**config.mk**
```make
export PLATFORM = ihp-sg13g2
export DESIGN_NAME = pipe_ctrl_flat
export DESIGN_NICKNAME = d
export VERILOG_FILES = /design/src/rtl/pipe_ctrl_pkg.sv /design/src/rtl/pipe_ctrl_if.sv /design/src/rtl/pipe_ctrl_hazard_cmp.sv /design/src/rtl/pipe_ctrl.sv /design/src/flat_wrapper.sv
export SDC_FILE = /design/constraint.sdc
export NUM_CORES = 1
export LEC_CHECK = 0
export BUFFER_PORTS_ARGS = -buffer_cell sg13g2_buf_2
export CAP_MARGIN = 5
export CORE_AREA = 20 20 83 86
export CTS_BUF_LIST = sg13g2_buf_8
export DETAILED_ROUTE_END_ITERATION = 12
export DIE_AREA = 0 0 103 106
export SLEW_MARGIN = 15
export SYNTH_ARGS = -nofsm -noshare
export SYNTH_HDL_FRONTEND = slang
export SYNTH_HIERARCHICAL = 1
export SYNTH_SLANG_ARGS = --single-unit
export TNS_END_PERCENT = 100
```
**constraint.sdc**
```tcl
create_clock -name clk -period 2.1 [get_ports clk]
set_input_delay 0.21 -clock clk [delete_from_list [all_inputs] [get_ports clk]]
set_output_delay 0.21 -clock clk [all_outputs]
set_load 0.05 [all_outputs]
```
**src/rtl/pipe_ctrl_pkg.sv**
```systemverilog
// Shared definitions for the pipeline sequencing controller and the PSR datapath.
package pipe_ctrl_pkg;

   localparam int unsigned STAGES_DEF   = 3;
   localparam int unsigned REG_BITS_DEF = 4;
   localparam int unsigned N_SRC        = 2;

   typedef enum logic [2:0] {
      IDLE  = 3'd0,
      LOAD  = 3'd1,
      IMM   = 3'd2,
      SHIFT = 3'd3,
      FLUSH = 3'd4
   } state_t;

endpackage

```
**src/rtl/pipe_ctrl_if.sv**
```systemverilog
// Control bundle between the sequencing controller (master) and the PSR datapath (slave).
interface pipe_ctrl_if
   import pipe_ctrl_pkg::*;
#(
   parameter int unsigned STAGES   = STAGES_DEF,
   parameter int unsigned REG_BITS = REG_BITS_DEF
);

   logic                         run;
   logic                         two_word;
   logic [N_SRC*REG_BITS-1:0]    src_addr;
   logic [N_SRC-1:0]             src_vld;
   logic [STAGES*REG_BITS-1:0]   dst_addr;
   logic [STAGES-1:0]            dst_wr;
   logic                         branch_taken;
   logic [STAGES-1:0]            c_left;
   logic [STAGES-1:0]            c_right;
   logic                         ld_ri;
   logic [STAGES-1:0]            bubble;
   logic                         psr_clr_n;
   logic                         pc_en;
   logic                         stall;

   modport master (
      input  run, two_word, src_addr, src_vld, dst_addr, dst_wr, branch_taken,
      output c_left, c_right, ld_ri, bubble, psr_clr_n, pc_en, stall
   );

   modport slave (
      output run, two_word, src_addr, src_vld, dst_addr, dst_wr, branch_taken,
      input  c_left, c_right, ld_ri, bubble, psr_clr_n, pc_en, stall
   );

endinterface

```
**src/rtl/pipe_ctrl_hazard_cmp.sv**
```systemverilog
// Read-after-write detector: flags a source operand still pending in PSR 1..STAGES-1.
module hazard_cmp
   import pipe_ctrl_pkg::*;
#(
   parameter int unsigned STAGES   = STAGES_DEF,
   parameter int unsigned REG_BITS = REG_BITS_DEF
) (
   input  logic [N_SRC*REG_BITS-1:0]  src_addr,
   input  logic [N_SRC-1:0]           src_vld,
   input  logic [STAGES*REG_BITS-1:0] dst_addr,
   input  logic [STAGES-1:0]          dst_wr,
   output logic                       hazard
);

   // PSR0 is excluded: its destination is written back before the new operand is read.
   always_comb begin
      hazard = 1'b0;
      for (int unsigned k = 1; k < STAGES; k++) begin
         for (int unsigned i = 0; i < N_SRC; i++) begin
            if (src_vld[i] && dst_wr[k] &&
                (src_addr[i*REG_BITS +: REG_BITS] == dst_addr[k*REG_BITS +: REG_BITS]))
               hazard = 1'b1;
         end
      end
   end

endmodule

```
**src/rtl/pipe_ctrl.sv**
```systemverilog
// Pipeline sequencing controller: two-phase load/shift, Ri load, RAW stall, branch flush.
module pipe_ctrl
   import pipe_ctrl_pkg::*;
#(
   parameter int unsigned STAGES   = STAGES_DEF,
   parameter int unsigned REG_BITS = REG_BITS_DEF
) (
   input  logic        clk,
   input  logic        clr,
   pipe_ctrl_if.master bus
);

   state_t             state, state_nxt;
   logic               flush_done, flush_done_nxt;
   logic               hazard;
   logic               psr_clr_q;
   logic [STAGES-1:0]  c_left, c_right, bubble;
   logic               ld_ri, pc_en, stall;

   hazard_cmp #(.STAGES(STAGES), .REG_BITS(REG_BITS)) u_hazard (
      .src_addr (bus.src_addr),
      .src_vld  (bus.src_vld),
      .dst_addr (bus.dst_addr),
      .dst_wr   (bus.dst_wr),
      .hazard   (hazard)
   );

   // State, flush marker and PSR clear register; clr forces IDLE from any state.
   always_ff @(posedge clk) begin
      psr_clr_q <= ~clr;
      if (clr) begin
         state      <= IDLE;
         flush_done <= 1'b0;
      end else begin
         state      <= state_nxt;
         flush_done <= flush_done_nxt;
      end
   end

   // Next-state and strobe decode from the registered state (plus hazard in LOAD).
   always_comb begin
      state_nxt      = state;
      flush_done_nxt = flush_done;
      c_left         = '0;
      c_right        = '0;
      bubble         = '0;
      ld_ri          = 1'b0;
      pc_en          = 1'b0;
      stall          = 1'b0;
      case (state)
         IDLE: begin
            if (bus.run) state_nxt = LOAD;
         end
         LOAD: begin
            c_left = '1;
            if (hazard) begin
               c_left[0] = 1'b0;
               bubble[1] = 1'b1;
               stall     = 1'b1;
               state_nxt = SHIFT;
            end else begin
               pc_en     = 1'b1;
               state_nxt = bus.two_word ? IMM : SHIFT;
            end
         end
         IMM: begin
            ld_ri     = 1'b1;
            pc_en     = 1'b1;
            state_nxt = SHIFT;
         end
         SHIFT: begin
            c_right        = '1;
            flush_done_nxt = 1'b0;
            if (bus.branch_taken && !flush_done) state_nxt = FLUSH;
            else if (bus.run)                    state_nxt = LOAD;
            else                                 state_nxt = IDLE;
         end
         FLUSH: begin
            bubble[0]      = 1'b1;
            bubble[1]      = 1'b1;
            pc_en          = 1'b1;
            flush_done_nxt = 1'b1;
            state_nxt      = SHIFT;
         end
         default: state_nxt = IDLE;
      endcase
   end

   assign bus.c_left    = c_left;
   assign bus.c_right   = c_right;
   assign bus.bubble    = bubble;
   assign bus.ld_ri     = ld_ri;
   assign bus.pc_en     = pc_en;
   assign bus.stall     = stall;
   assign bus.psr_clr_n = psr_clr_q;

endmodule

```
**src/flat_wrapper.sv**
```systemverilog
// flat-port wrapper written by rule: the top's interface ports become plain ports
module pipe_ctrl_flat import pipe_ctrl_pkg::*;
#(
   parameter int unsigned STAGES   = STAGES_DEF,
   parameter int unsigned REG_BITS = REG_BITS_DEF
)
  (clk, clr, bus_run, bus_two_word, bus_src_addr, bus_src_vld, bus_dst_addr, bus_dst_wr, bus_branch_taken, bus_c_left, bus_c_right, bus_ld_ri, bus_bubble, bus_psr_clr_n, bus_pc_en, bus_stall);
  pipe_ctrl_if #(.STAGES(STAGES), .REG_BITS(REG_BITS)) bus_i ();
  input  logic clk;
  input  logic clr;
  input wire logic [$bits(bus_i.run)-1:0] bus_run;
  input wire logic [$bits(bus_i.two_word)-1:0] bus_two_word;
  input wire logic [$bits(bus_i.src_addr)-1:0] bus_src_addr;
  input wire logic [$bits(bus_i.src_vld)-1:0] bus_src_vld;
  input wire logic [$bits(bus_i.dst_addr)-1:0] bus_dst_addr;
  input wire logic [$bits(bus_i.dst_wr)-1:0] bus_dst_wr;
  input wire logic [$bits(bus_i.branch_taken)-1:0] bus_branch_taken;
  output wire logic [$bits(bus_i.c_left)-1:0] bus_c_left;
  output wire logic [$bits(bus_i.c_right)-1:0] bus_c_right;
  output wire logic [$bits(bus_i.ld_ri)-1:0] bus_ld_ri;
  output wire logic [$bits(bus_i.bubble)-1:0] bus_bubble;
  output wire logic [$bits(bus_i.psr_clr_n)-1:0] bus_psr_clr_n;
  output wire logic [$bits(bus_i.pc_en)-1:0] bus_pc_en;
  output wire logic [$bits(bus_i.stall)-1:0] bus_stall;
  assign bus_i.run = bus_run;
  assign bus_i.two_word = bus_two_word;
  assign bus_i.src_addr = bus_src_addr;
  assign bus_i.src_vld = bus_src_vld;
  assign bus_i.dst_addr = bus_dst_addr;
  assign bus_i.dst_wr = bus_dst_wr;
  assign bus_i.branch_taken = bus_branch_taken;
  assign bus_c_left = bus_i.c_left;
  assign bus_c_right = bus_i.c_right;
  assign bus_ld_ri = bus_i.ld_ri;
  assign bus_bubble = bus_i.bubble;
  assign bus_psr_clr_n = bus_i.psr_clr_n;
  assign bus_pc_en = bus_i.pc_en;
  assign bus_stall = bus_i.stall;
  pipe_ctrl #(.STAGES(STAGES), .REG_BITS(REG_BITS)) u_core (.clk(clk), .clr(clr), .bus(bus_i));
endmodule
```
* After elaboration in Yosys (flattened, before gate mapping)
Index checks and enable logic that the tools add are counted.
** Operators by class
- Equality and inequality tests :: 9
- Shifts and indexed selects :: 0
- $mul :: 0
- Div/mod/pow operators :: 0
- $lt $le $gt $ge :: 0
- Reduce and logical (&&, ||, !) cells :: 13
- Add/sub/neg operators :: 0
- Mux-type cells :: 20
- Bitwise operators :: 1
** Operators by type and width (number)
- == test 4 bit :: 4
- two-way mux 3 bit :: 5
- case mux 3 bit (4 select lines) :: 1
- two-way mux 1 bit :: 11
- logical AND 1 bit :: 9
- == test 3 x 2 -> 1 bit, second input constant :: 2
- case mux 1 bit (2 select lines) :: 3
- == test 3 x 1 -> 1 bit, second input constant :: 1
- == test 3 bit, second input constant :: 1
- zero test 3 bit :: 1
- inequality test 2 bit, second input constant :: 1
- nonzero test 2 bit :: 1
- OR reduction 2 bit :: 1
- zero test 1 bit :: 1
- inverter 1 bit :: 1
** Storage, ports and cells
- Output and inout port bits :: 13
- Bits in writable memories :: 0
- Word-level logic and storage cells :: 46
- Bits in read-only memories :: 0
- Register bits after elaboration :: 5
- Bits in latches :: 0
- Memories :: 0

* Longest topological paths before layout
Gate-level depths: netlist (run 1).
- Depth in word-level cells :: 8
- Gate-level depth with buffers :: 7
- Gate-level depth less buffers :: 7

* Hierarchy
Netlist (run 1), hierarchy kept.
** Modules (own cells, without submodules)
- pipe_ctrl :: area an instance 645.9 µm², instances 1, cells each 46
- hazard_cmp :: area an instance 323.0 µm², instances 1, cells each 25

* Worst setup path before layout (run 1)
Ideal clock, no wire load.
- Kind :: input-to-output
- Start :: input bus_dst_addr[5]
- End :: output bus_pc_en
- Cell stages on the path :: 6
- Path buffers :: 0
- Data required time :: 1.890 ns
- Setup slack :: 0.595 ns
- Arrival time :: 1.295 ns
- Cell sequence :: xor2_1 > nor3_1 > nand4_1 > nand4_1 > nor4_2 > nand2b_1
** Between the ends
- Word-level cells in the longest chain between the ends :: 8
- Elaborated cells on any way between the ends :: 10
- Classes of those cells :: 2 x eq/ne; 6 x mux; 2 x reduce/logical
** RTL lines
- start: declaration :: line flat_wrapper.sv:15 : input wire logic [$bits(bus_i.dst_addr)-1:0] bus_dst_addr;
- == test 4 bit :: line pipe_ctrl_hazard_cmp.sv:21 : (src_addr[i*REG_BITS +: REG_BITS] == dst_addr[k*REG_BITS +: REG_BITS]))
- logical AND 1 bit :: line pipe_ctrl_hazard_cmp.sv:20 : if (src_vld[i] && dst_wr[k] &&
- two-way mux 1 bit :: line pipe_ctrl_hazard_cmp.sv:20
- two-way mux 1 bit * (3 in a row) :: line pipe_ctrl_hazard_cmp.sv:20
- named net u_core.hazard :: line pipe_ctrl.sv:15 : logic hazard;
- two-way mux 1 bit * :: line pipe_ctrl.sv:56 : if (hazard) begin
- case mux 1 bit (2 select lines) * :: line pipe_ctrl.sv:50 : case (state)
- end: declaration :: line flat_wrapper.sv:23 : output wire logic [$bits(bus_i.pc_en)-1:0] bus_pc_en;
The timed path passes the listed nets; every way through them passes the cells marked *.

* Worst setup path in the final report (run 1)
- Start :: input bus_src_addr[7]
- End :: output bus_pc_en
** Between the ends
- Word-level cells in the longest chain between the ends :: 7
- Elaborated cells on any way between the ends :: 9
- Classes of those cells :: 2 x eq/ne; 5 x mux; 2 x reduce/logical
** RTL lines
- start: declaration :: line flat_wrapper.sv:13 : input wire logic [$bits(bus_i.src_addr)-1:0] bus_src_addr;
- == test 4 bit :: line pipe_ctrl_hazard_cmp.sv:21
- logical AND 1 bit :: line pipe_ctrl_hazard_cmp.sv:20
- two-way mux 1 bit (2 in a row) :: line pipe_ctrl_hazard_cmp.sv:20
- two-way mux 1 bit * :: line pipe_ctrl_hazard_cmp.sv:20
- named net u_core.hazard :: line pipe_ctrl.sv:15
- two-way mux 1 bit * :: line pipe_ctrl.sv:56
- case mux 1 bit (2 select lines) * :: line pipe_ctrl.sv:50
Marks and branches as above.

==> results by group, run 1 <==
Timing
  – Slew headroom: 0.9009
  – Max-fanout violation count: 0
  – Slew Limit Fails: 0
  – Post-route clock skew: 2.681 ps
  – Part of the cycle the worst path needs: 0.6478
  – Setup TNS: 0 ps
  – Endpoints failing hold: 0
  – Fmax: 735.1 MHz
  – Tmin final: 1360 ps
  – PnR worst setup slack: 739.6 ps
  – Endpoints failing setup: 0
  – Worst Tran Pin Value: 248.6 ps
  – RSZ-0062 raised after global routing: no

Synthesis
  – Synth unique cells: 25
  – Post-Synthesis Cells: 71
  – Synth area leader: dfrbpq_1
  – Post-synthesis sequential area ratio: 0.2528
  – Share of the synthesized area in the top cell type: 0.2528
  – Warning count from the yosys run: 5
  – Mapped Area: 968.9 µm²
  – Largest cells by area after synthesis: dfrbpq_1 (25%), xor2_1 (18%), xnor2_1 (6.0%)
  – Synthesis-stage register bit count: 5
  – Avg Inst Size Synth: 13.65 µm²

Layout
  – Area of the multi-input gates: 602.4 µm²
  – FF+latch area: 244.9 µm²
  – Most common cell after layout, fill and taps aside: buf_2
  – Diode count: 0
  – Fraction of final layout cells sized beyond drive strength 1: 0.4091
  – P&R area growth vs syn: 36.89%
  – Cell area after layout: 0.001326 mm²
  – Fin nets: 141
  – Most frequent cells in the layout: buf_2 (36), xor2_1 (12), dfrbpq_1 (5), tiehi (5), nand4_1 (5)
  – Fill count: 260

Job
  – Max-cap violations: 0

Clock tree
  – Clock Tree Buf Depth: 2
  – H-tree depth: 1
  – Post-CTS Resized: 0
  – Worst-path clk slew: 20 ps
  – Clk sinks: 5
  – # Post-CTS Setup Buffers: 0
  – # hold bufs at CTS: 0
  – CTS tree: done
  – Clk Latency, worst-skew pair: 120 ps
  – CTS Buf Count: 3
  – CTS Root Cell: buf_8

Global routing
  – Grt total ovfl: 0
  – Metal2 GRT Util: 0.07632
  – GR peak layer: Metal2
  – Pin count of the biggest net entering global routing: 9
  – Initial antenna violation count: 0
  – Vias in the first global route: 624
  – First-pass GRT wire length: 4032 µm
  – GRT Total Usage: 0.03468
  – Grt Metal3 use: 0.06386
  – Metal4 Use GR: 0

Floorplan
  – Chip width: 103 µm
  – Die span in y: 106 µm
  – # Taps: 0
  – Starting Density: 0.2567
  – IO Pins: 43
  – Core ar.: 0.003774 mm²
  – Die footprint: 0.01092 mm²
  – Site Rows: 16

Placed design
  – Post-DP Area: 0.001250 mm²
  – HPWL Detailed: 2264 µm
  – Number of port buffers: 36
  – GP Congestion: 0.6050
  – Dpl ws: 715.3 ps

Routing
  – DRT iter0 DRCs: 40
  – Routed len/inst: 23.04 µm
  – Vias/cell: 5.064
  – Drt pass-1 iters: 4
  – Via count: 557
  – Wl on Metal2: 1168 µm
  – ANT nets after route: 0
  – Metal3 routed WL: 1355 µm
  – # DRC: 0
  – Total wire length: 2534 µm
  – Metal4 WL: 10 µm

Worst hold path
  – Hold depth: 2
  – Hold EP: u_core/flush_done
  – HP Start: clr
  – Hold/Removal Path Class: in2reg

Setup path
  – Max incr delay on CP: 250 ps
  – Critical path capture point type: output port
  – Crit path cell chain: buf_2, xor2_1, nor3_1, nand4_1, nand4_1, nor4_2, nand2b_1, buf_2
  – Worst-path fanout max: 4
  – Crit Path Class: in2out
  – Worst Setup Start Kind: primary input
  – Reg2reg setup slack: 1290 ps
  – Arr. time, crit path: 1150 ps
  – Worst R2R Path Depth: 4
  – Worst r2r src: u_core/state[1]
  – CP max-delay cell: nand4_1
  – RR Endpoint: u_core/state[1]
  – Data required, critical path: 1890 ps

Power and ir drop
  – VDD IR max: 0.002190 V
  – Pleak: 158.1 nW
  – Pwr dens: 302.7 mW/mm²

Outcome
  – Status: completed
[flip-flops by register name (all words and copies together), names as in the netlist]
name / flops
u_core/bus.psr_clr_n: 1
u_core/flush_done: 1
u_core/state: 3
[critical path, delay by kind of cell]
family	cells	cell delay, ps
simple gates	5	610
buf+inv	2	220
xor+xnor	1	110
[power by group]
part	internal, mW	switching, mW	total (mW)
Sequential	0.137	0.00490	0.142
Combinational	0.0469	0.0732	0.120
Clock	0.106	0.0335	0.140
[final cells by class]
type	instances	area share
Clock inverter	1	0.004104
Timing Repair Buffer	37	0.2517
Tie cell	6	0.03283
Multi-Input combinational cell	54	0.4542
Clock buffer	3	0.05335
Sequential cell	5	0.1847
Inverter	4	0.01915
[per-layer routing]
layer   vias to the layer above  part of all wire
Metal5                        -                 0
Metal4                        0            0.0039
Metal3                        4              0.53
Metal2                      246              0.46
Metal1                      307                 -
[synthesized netlist by cell type (all sizes together)]
library cell and number:
buf 6, nand2 4, nand2b 4, nand3 1, tiehi 1, o21ai 3
or4 1, nor2 3, a21oi 4, tielo 1, xor2 12, nor3 4
nor4 1, a22oi 1, xnor2 4, inv 4, nand4 5, nor2b 3
and2 4, dfrbpq 5
[kinds of logic after synthesis]
logic type	count (synthesis)	synth area share
flops	5	0.2528
other cells	2	0.01498
simple gates	30	0.3053
buf+inv	10	0.1105
compound gates	8	0.07674
xor+xnor	16	0.2397
[stage by stage]
stage	std cells	hold WS, ps	utilization	total power, mW
4_1_cts	110	229.7	0.3514	0.4041
6_report	110	231.1	0.3514	0.4015
5_1_grt	110	233.6	0.3514	0.4194
2_1_floorplan	75	262.7	-	0.2306
3_3_place_gp	106	295.6	0.3313	0.2618
3_5_place_dp	106	304.5	0.3313	0.2632
[worst max path at each step]
stage	from	endpoint	slack, ps	cells after the start
floorplan	bus_dst_addr[5]	bus_pc_en	590	6
global placement	bus_dst_addr[4]	bus_pc_en	720	8
detailed placement	bus_src_addr[7]	bus_pc_en	720	8
CTS	bus_src_addr[7]	bus_pc_en	710	8
global route	bus_src_addr[7]	bus_pc_en	620	8
finish	bus_src_addr[7]	bus_pc_en	740	8
No activity file was read; power rests on OpenSTA's default activity.
==> inputs of run 2 (changes only) <==
Clock period 2.1 ns to 1.2 ns, I/O delays scaled along.
==> run 2 against run 1 <==
  * First-iteration DRC count is 7.5% higher
  * Critical endpoint unchanged
  * Sequential cell count stayed put
  * Cell area rose by 11%
  * Critical path depth is the same
  * Setup slack got worse by 720 ps
  * Highest routed layer unchanged
  * Total power grew 85%
  * Wire length grew 4.9%
  * Non-clock buffer count increased by 2
  * Global-route usage hardly changed
  * Clock power up 76%
  * Clock skew shrank 1.6 ps
  * Combinational power increased by 110%
==> results by group, run 2 (synthesis gave the netlist of run 1 again) <==
Timing
  – Part of the cycle the worst path needs: 0.9836
  – Post-route clock skew: 1.063 ps (-1.617 ps)
  – Endpoints failing setup: 0 (unchanged)
  – Max-fanout violation count: 0 (unchanged)
  – Endpoints failing hold: 0 (unchanged)
  – Slew Limit Fails: 0 (unchanged)
  – RSZ-0062 raised after global routing: yes
  – Worst Tran Pin Value: 228.9 ps (-19.68 ps)
  – Slew headroom: 0.9087 (+0.007847)
  – Fmax: 847.2 MHz
  – Tmin final: 1180 ps

Floorplan
  – Die span in y: 106 µm (unchanged)
  – Chip width: 103 µm (unchanged)
  – Core ar.: 0.003774 mm² (unchanged)
  – Starting Density: 0.2567 (unchanged)
  – Site Rows: 16 (unchanged)
  – # Taps: 0 (unchanged)
  – IO Pins: 43 (unchanged)
  – Die footprint: 0.01092 mm² (unchanged)

Clock tree
  – H-tree depth: 1 (unchanged)
  – # hold bufs at CTS: 0 (unchanged)
  – CTS Root Cell: buf_8
  – CTS Buf Count: 3 (unchanged)
  – Clk sinks: 5 (unchanged)
  – Worst-path clk slew: 20 ps (about the same)
  – Clock Tree Buf Depth: 2 (unchanged)
  – Clk Latency, worst-skew pair: 120 ps (about the same)
  – CTS tree: done

Routing
  – Drt pass-1 iters: 4 (unchanged)
  – Total wire length: 2658 µm (+4.9%)
  – Routed len/inst: 23.73 µm (+3.0%)
  – Via count: 583 (+4.7%)
  – Metal3 routed WL: 1317 µm (-2.8%)
  – DRT iter0 DRCs: 43 (+7.5%)
  – Metal4 WL: 73 µm (+630%)
  – Wl on Metal2: 1267 µm (+8.5%)
  – ANT nets after route: 0 (unchanged)
  – Vias/cell: 5.205 (+2.8%)
  – # DRC: 0 (unchanged)

Placed design
  – HPWL Detailed: 2314 µm (+2.2%)
  – Number of port buffers: 36 (unchanged)
  – GP Congestion: 0.6028 (-0.36%)
  – Cells after DPL: 107 (+0.94%)

Global routing
  – GRT Total Usage: 0.03449 (-0.0001927)
  – First-pass GRT wire length: 4046 µm (+0.35%)
  – Pin count of the biggest net entering global routing: 9 (unchanged)
  – Vias in the first global route: 622 (-0.32%)
  – Initial antenna violation count: 0 (unchanged)
  – Grt total ovfl: 0 (unchanged)

Layout
  – Layout Cells excl Fill: 112 (+1.8%)
  – Finished Core Util: 0.3904 (+0.03894)
  – Fin nets: 143 (+1.4%)
  – Max reg flops: 3 (unchanged)
  – P&R area growth vs syn: 52.06%
  – Most frequent cells in the layout: buf_2 (29), xor2_1 (12), buf_8 (11)
  – Most common cell after layout, fill and taps aside: buf_2
  – Fraction of final layout cells sized beyond drive strength 1: 0.4286 (+0.01948)
  – Top reg by flops: u_core/state
  – Diode count: 0 (unchanged)

Setup path
  – Worst r2r src: u_core/state[1]
  – Worst-path fanout max: 3 (-1)
  – Arr. time, crit path: 1060 ps (-90 ps)
  – Worst Setup Start Kind: primary input
  – Data required, critical path: 1080 ps (-810 ps)
  – Crit Path Class: in2out
  – Critical path capture point type: output port
  – Setup crit start: bus_src_addr[7]

Power and ir drop
  – Final Total Pwr: 0.7429 mW (+85%)
  – Pwr dens: 504.3 mW/mm² (+67%)
  – Pleak: 152.5 nW (-3.5%)
  – VDD IR max: 0.001585 V (-28%)

Job
  – Max-cap violations: 0 (unchanged)

Worst hold path
  – Hold/Removal Path Class: in2reg
  – HP Start: clr

Outcome
  – Status: completed
==> run 2: changes by cell type in the layout (fill, tap and decap cells not counted), sizes merged <==
cell,before,now
buf,40,42
==> run 2: report_power, final <==
group          switching (mW)  total, mW  internal [mW]
Sequential            0.00949      0.249          0.239
Clock                  0.0599      0.246          0.186
Combinational           0.135      0.248          0.114
==> run 2: worst paths after layout <==
kind / end / slack (ps) / cells past startpoint
hold reg to reg: u_core/flush_done / 300 / 2
setup / recovery: bus_pc_en / 20 / 8
hold / removal: u_core/flush_done / 140 / 2
setup reg to reg: u_core/state[0] / 430 / 4
==> run 2: per-layer routing <==
layer   vias up  GRT usage  share of wire
Metal3       15    0.06155           0.50
Metal5        -          0              0
Metal1      310          -              -
Metal4        0          0          0.027
Metal2      258    0.07862           0.48
==> run 2: cell type report <==
class	instances	area, µm²
clock buffer	3	70.76
sequential	5	244.9
multi-input combinational	54	616.9
timing repair buffer	39	466.3
inverter	4	25.40
tie	6	43.55
clock inverter	1	5.443
fill	255	2301
==> run 2: worst max-delay path, stage by stage <==
cell	delay, ps
buf_2	70
xor2_1	130
nor3_2	50
nand4_1	60
nand4_1	210
nor4_2	190
nand2b_1	130
buf_8	100
==> run 2: timing repair <==
action / in CTS / in global routing
gates resized for setup: 0 / 12
endpoints found under the setup margin: 0 / 3
setup buffers: 0 / 1
==> run 2: through the flow <==
| step | instance area, µm² | worst slack (ps) | setup TNS, ps | hold slack (ps) |
|---|---|---|---|---|
| after detailed placement | 1259 | 24.47 | 0 | 267.9 |
| after global placement | 1259 | 72.73 | 0 | 267.2 |
| after CTS | 1335 | 18.89 | 0 | 141.7 |
| final | 1473 | 19.70 | 0 | 141.7 |
| after global routing | 1473 | -29.55 | -46.79 | 145.3 |
| after floorplan | 997.9 | -125.2 | -125.2 | 172.7 |
==> inputs of run 3 (changes only) <==
Settings changed: ABC_AREA set to 1.
==> run 3 against run 2 <==
  * Non-clock buffer count down 3
  * Combinational power down 12%
  * Setup slack better by 120 ps
  * Global-route usage up 0.23 points
  * Clock skew down 0.70 ps
  * First-iteration DRC count down 47%
  * Sequential power about the same
  * Sequential cell count unchanged
  * Clock power down 2%
  * Synthesized area up 8.8%
  * Count of clock-buffer cells in the layout unchanged
  * Sequential share of layout area up 0.35 points
  * Critical path type unchanged
  * Largest cell class unchanged
==> results by group, run 3 <==
Outcome
  – Status: completed

Layout
  – Max reg flops: 3 (unchanged)
  – Fraction of final layout cells sized beyond drive strength 1: 0.3723 (-0.05631)
  – Cell area after layout: 0.001453 mm² (-1.4%)
  – Layout Cells excl Fill: 137 (+22%)
  – Top reg by flops: u_core/state
  – Fill count: 257 (+0.78%)
  – Fin nets: 168 (+17%)
  – Diode count: 0 (unchanged)
  – P&R area growth vs syn: 37.87%
  – Most common cell after layout, fill and taps aside: buf_2
  – Most frequent cells in the layout: buf_2 (36), inv_1 (17), nand2_1 (16)

Setup path
  – CP endpoint: bus_bubble[1]
  – Reg2reg setup slack: 420 ps (about the same)
  – Max incr delay on CP: 170 ps (-40 ps)
  – Crit Path Class: in2out
  – Data required, critical path: 1080 ps (about the same)
  – Worst-path fanout max: 3 (unchanged)
  – Worst r2r src: u_core/state[2]
  – RR Endpoint: u_core/state[0]
  – Worst Setup Start Kind: primary input
  – Setup crit start: bus_dst_addr[11]
  – Critical path capture point type: output port
  – Arr. time, crit path: 940 ps (-120 ps)
  – CP max-delay cell: buf_2
  – Worst R2R Path Depth: 5 (+1)
  – Crit path cell chain: buf_2, xnor2_1, nand2_1, nor2b_2, nand2_1, nand2_1, nand2_1, nand2_1, inv_1, o21ai_1, buf_2
  – Most frequent CP cell: nand2_1

Floorplan
  – Die span in y: 106 µm (unchanged)
  – Site Rows: 16 (unchanged)
  – Starting Density: 0.2793 (+0.02260)
  – Die footprint: 0.01092 mm² (unchanged)
  – Core ar.: 0.003774 mm² (unchanged)
  – Chip width: 103 µm (unchanged)
  – # Taps: 0 (unchanged)
  – IO Pins: 43 (unchanged)

Clock tree
  – Clock Tree Buf Depth: 2 (unchanged)
  – Clk sinks: 5 (unchanged)
  – Worst-path clk slew: 20 ps (about the same)
  – # hold bufs at CTS: 0 (unchanged)
  – H-tree depth: 1 (unchanged)
  – # Post-CTS Setup Buffers: 0 (unchanged)
  – Post-CTS Resized: 0 (unchanged)
  – Clk Latency, worst-skew pair: 120 ps (about the same)
  – CTS Buf Count: 3 (unchanged)
  – CTS tree: done
  – CTS Root Cell: buf_8

Routing
  – # DRC: 0 (unchanged)
  – Vias/cell: 4.504 (-13%)
  – Total wire length: 2695 µm (+1.4%)
  – Drt pass-1 iters: 3 (-1)
  – DRT iter0 DRCs: 23 (-47%)
  – Via count: 617 (+5.8%)
  – Routed len/inst: 19.67 µm (-17%)
  – ANT nets after route: 0 (unchanged)

Global routing
  – First-pass GRT wire length: 4291 µm (+6.1%)
  – Grt total ovfl: 0 (unchanged)
  – GRT Total Usage: 0.03680 (+0.002312)
  – Pin count of the biggest net entering global routing: 7 (-2)
  – Initial antenna violation count: 0 (unchanged)
  – Vias in the first global route: 712 (+14%)

Synthesis
  – Largest family of logic cells by synthesized area: simple AND/OR/NAND/NOR gates
  – Warning count from the yosys run: 5 (unchanged)
  – Synth cell count leaders: inv_1 (16), nand2_1 (16), nor2_1 (13)
  – Synthesis-stage register bit count: 5 (unchanged)
  – Simple-gate share of the synthesized area: 0.3804 (+0.07514)
  – Post-Synthesis Cells: 98 (+38%)
  – Synth unique cells: 24 (-4.0%)
  – Mapped Area: 0.001054 mm² (+8.8%)
  – Synth area leader: dfrbpq_1
  – Compound-Gate Fraction of Synth Area: 0.1015 (+0.02477)
  – Avg Inst Size Synth: 10.76 µm² (-21%)
  – Post-synthesis sequential area ratio: 0.2324 (-0.02045)
  – Synth Flop Type: dfrbpq_1
  – Largest cells by area after synthesis: dfrbpq_1 (23%), nand2_1 (11%), nor2_1 (9.0%)
  – Share of the synthesized area in the top cell type: 0.2324 (-0.02045)
  – XOR/XNOR Fraction of Synth Area: 0.1377 (-0.1020)
  – Post-synthesis mux area share: 0 (unchanged)

Timing
  – Setup TNS: 0 ps (unchanged)
  – Max-fanout violation count: 0 (unchanged)
  – Slew headroom: 0.9282 (+0.01944)
  – Post-route clock skew: 0.3627 ps (-0.7006 ps)
  – Slew Limit Fails: 0 (unchanged)
  – Final hold slack: 149.7 ps (+7.908 ps)
  – Fmax: 939.5 MHz (+11%)
  – RSZ-0062 raised after global routing: no
  – Tmin final: 1064 ps (-115.9 ps)
  – Endpoints failing hold: 0 (unchanged)
  – PnR worst setup slack: 135.6 ps (+115.9 ps)
  – Part of the cycle the worst path needs: 0.8870 (-0.09658)
  – Endpoints failing setup: 0 (unchanged)
  – Worst Tran Pin Value: 180.1 ps (-48.75 ps)

Placed design
  – Dpl ws: 124.2 ps (+99.76 ps)
  – Post-DP Area: 0.001377 mm² (+9.4%)
  – HPWL Detailed: 2425 µm (+4.8%)
  – Number of port buffers: 36 (unchanged)
  – Cells after DPL: 133 (+24%)
  – GP Congestion: 0.6045 (+0.28%)

Worst hold path
  – Hold/Removal Path Class: in2reg

Power and ir drop
  – Pleak: 150.5 nW (-1.3%)
  – Pwr dens: 485.6 mW/mm² (-3.7%)
  – VDD IR max: 0.003021 V (+91%)

Job
  – Max-cap violations: 0 (unchanged)
==> run 3: changes by cell type in the layout (fill, tap and decap cells not counted), moves of 7 or more <==
cell     previous run  this run
xor2_1             12         4
buf_2              29        36
buf_8              11         3
nor2_1              3        13
nand2_1             3        16
inv_1               3        17
==> run 3: where the power goes <==
group / switching (mW) / total, mW / internal, mW
logic: 0.134 / 0.219 / 0.0848
clock network: 0.0545 / 0.240 / 0.185
registers: 0.00775 / 0.247 / 0.239
==> run 3: critical path, delay by kind of cell <==
kind                      cells  cell delay, ps
AOI/OAI and AO/OA             1             100
and+or+nand+nor               6             330
buffers and inverters         3             300
xor gates and xnor gates      1              90
==> run 3: area by class of cell <==
type	instances	area, µm²	share of cell area
clock buffer	3	70.76	0.04869
clock inverter	1	5.443	0.003745
inverter	18	105.2	0.07241
multi-input combinational	68	655.0	0.4507
sequential	5	246.8	0.1698
tie	6	43.55	0.02996
timing repair buffer	36	326.6	0.2247
==> run 3: kinds of logic (layout without fill, tap and decap cells) <==
kind of cell | Yosys count | in the layout
compound gates | 11 | 11
xor+xnor | 10 | 10
buf+inv | 23 | 58
flops | 5 | 5
other cells | 2 | 6
simple gates | 47 | 47
==> run 3: worst min path at each step <==
stage          from               to  slack (ps)  cells after the start
2_1_floorplan   clr  u_core/state[1]         180                      1
3_3_place_gp    clr  u_core/state[1]         270                      2
3_5_place_dp    clr  u_core/state[1]         270                      2
4_1_cts         clr  u_core/state[1]         150                      2
5_1_grt         clr  u_core/state[2]         160                      2
6_report        clr  u_core/state[1]         150                      2
==> run 3: per-stage QoR <==
stage / power, mW / utilization
final: 0.7058 / 0.3851
after global routing: 0.7367 / 0.3851
after CTS: 0.7115 / 0.3851
after detailed placement: 0.4681 / 0.3649
after global placement: 0.4638 / 0.3649
after floorplan: 0.3960 / -
==> run 3: metal layers <==
metal,routed length (µm),track usage,up-vias
Metal5,0,0,-
Metal4,12,0,0
Metal3,1303,0.06353,4
Metal2,1379,0.08690,250
Metal1,-,-,363
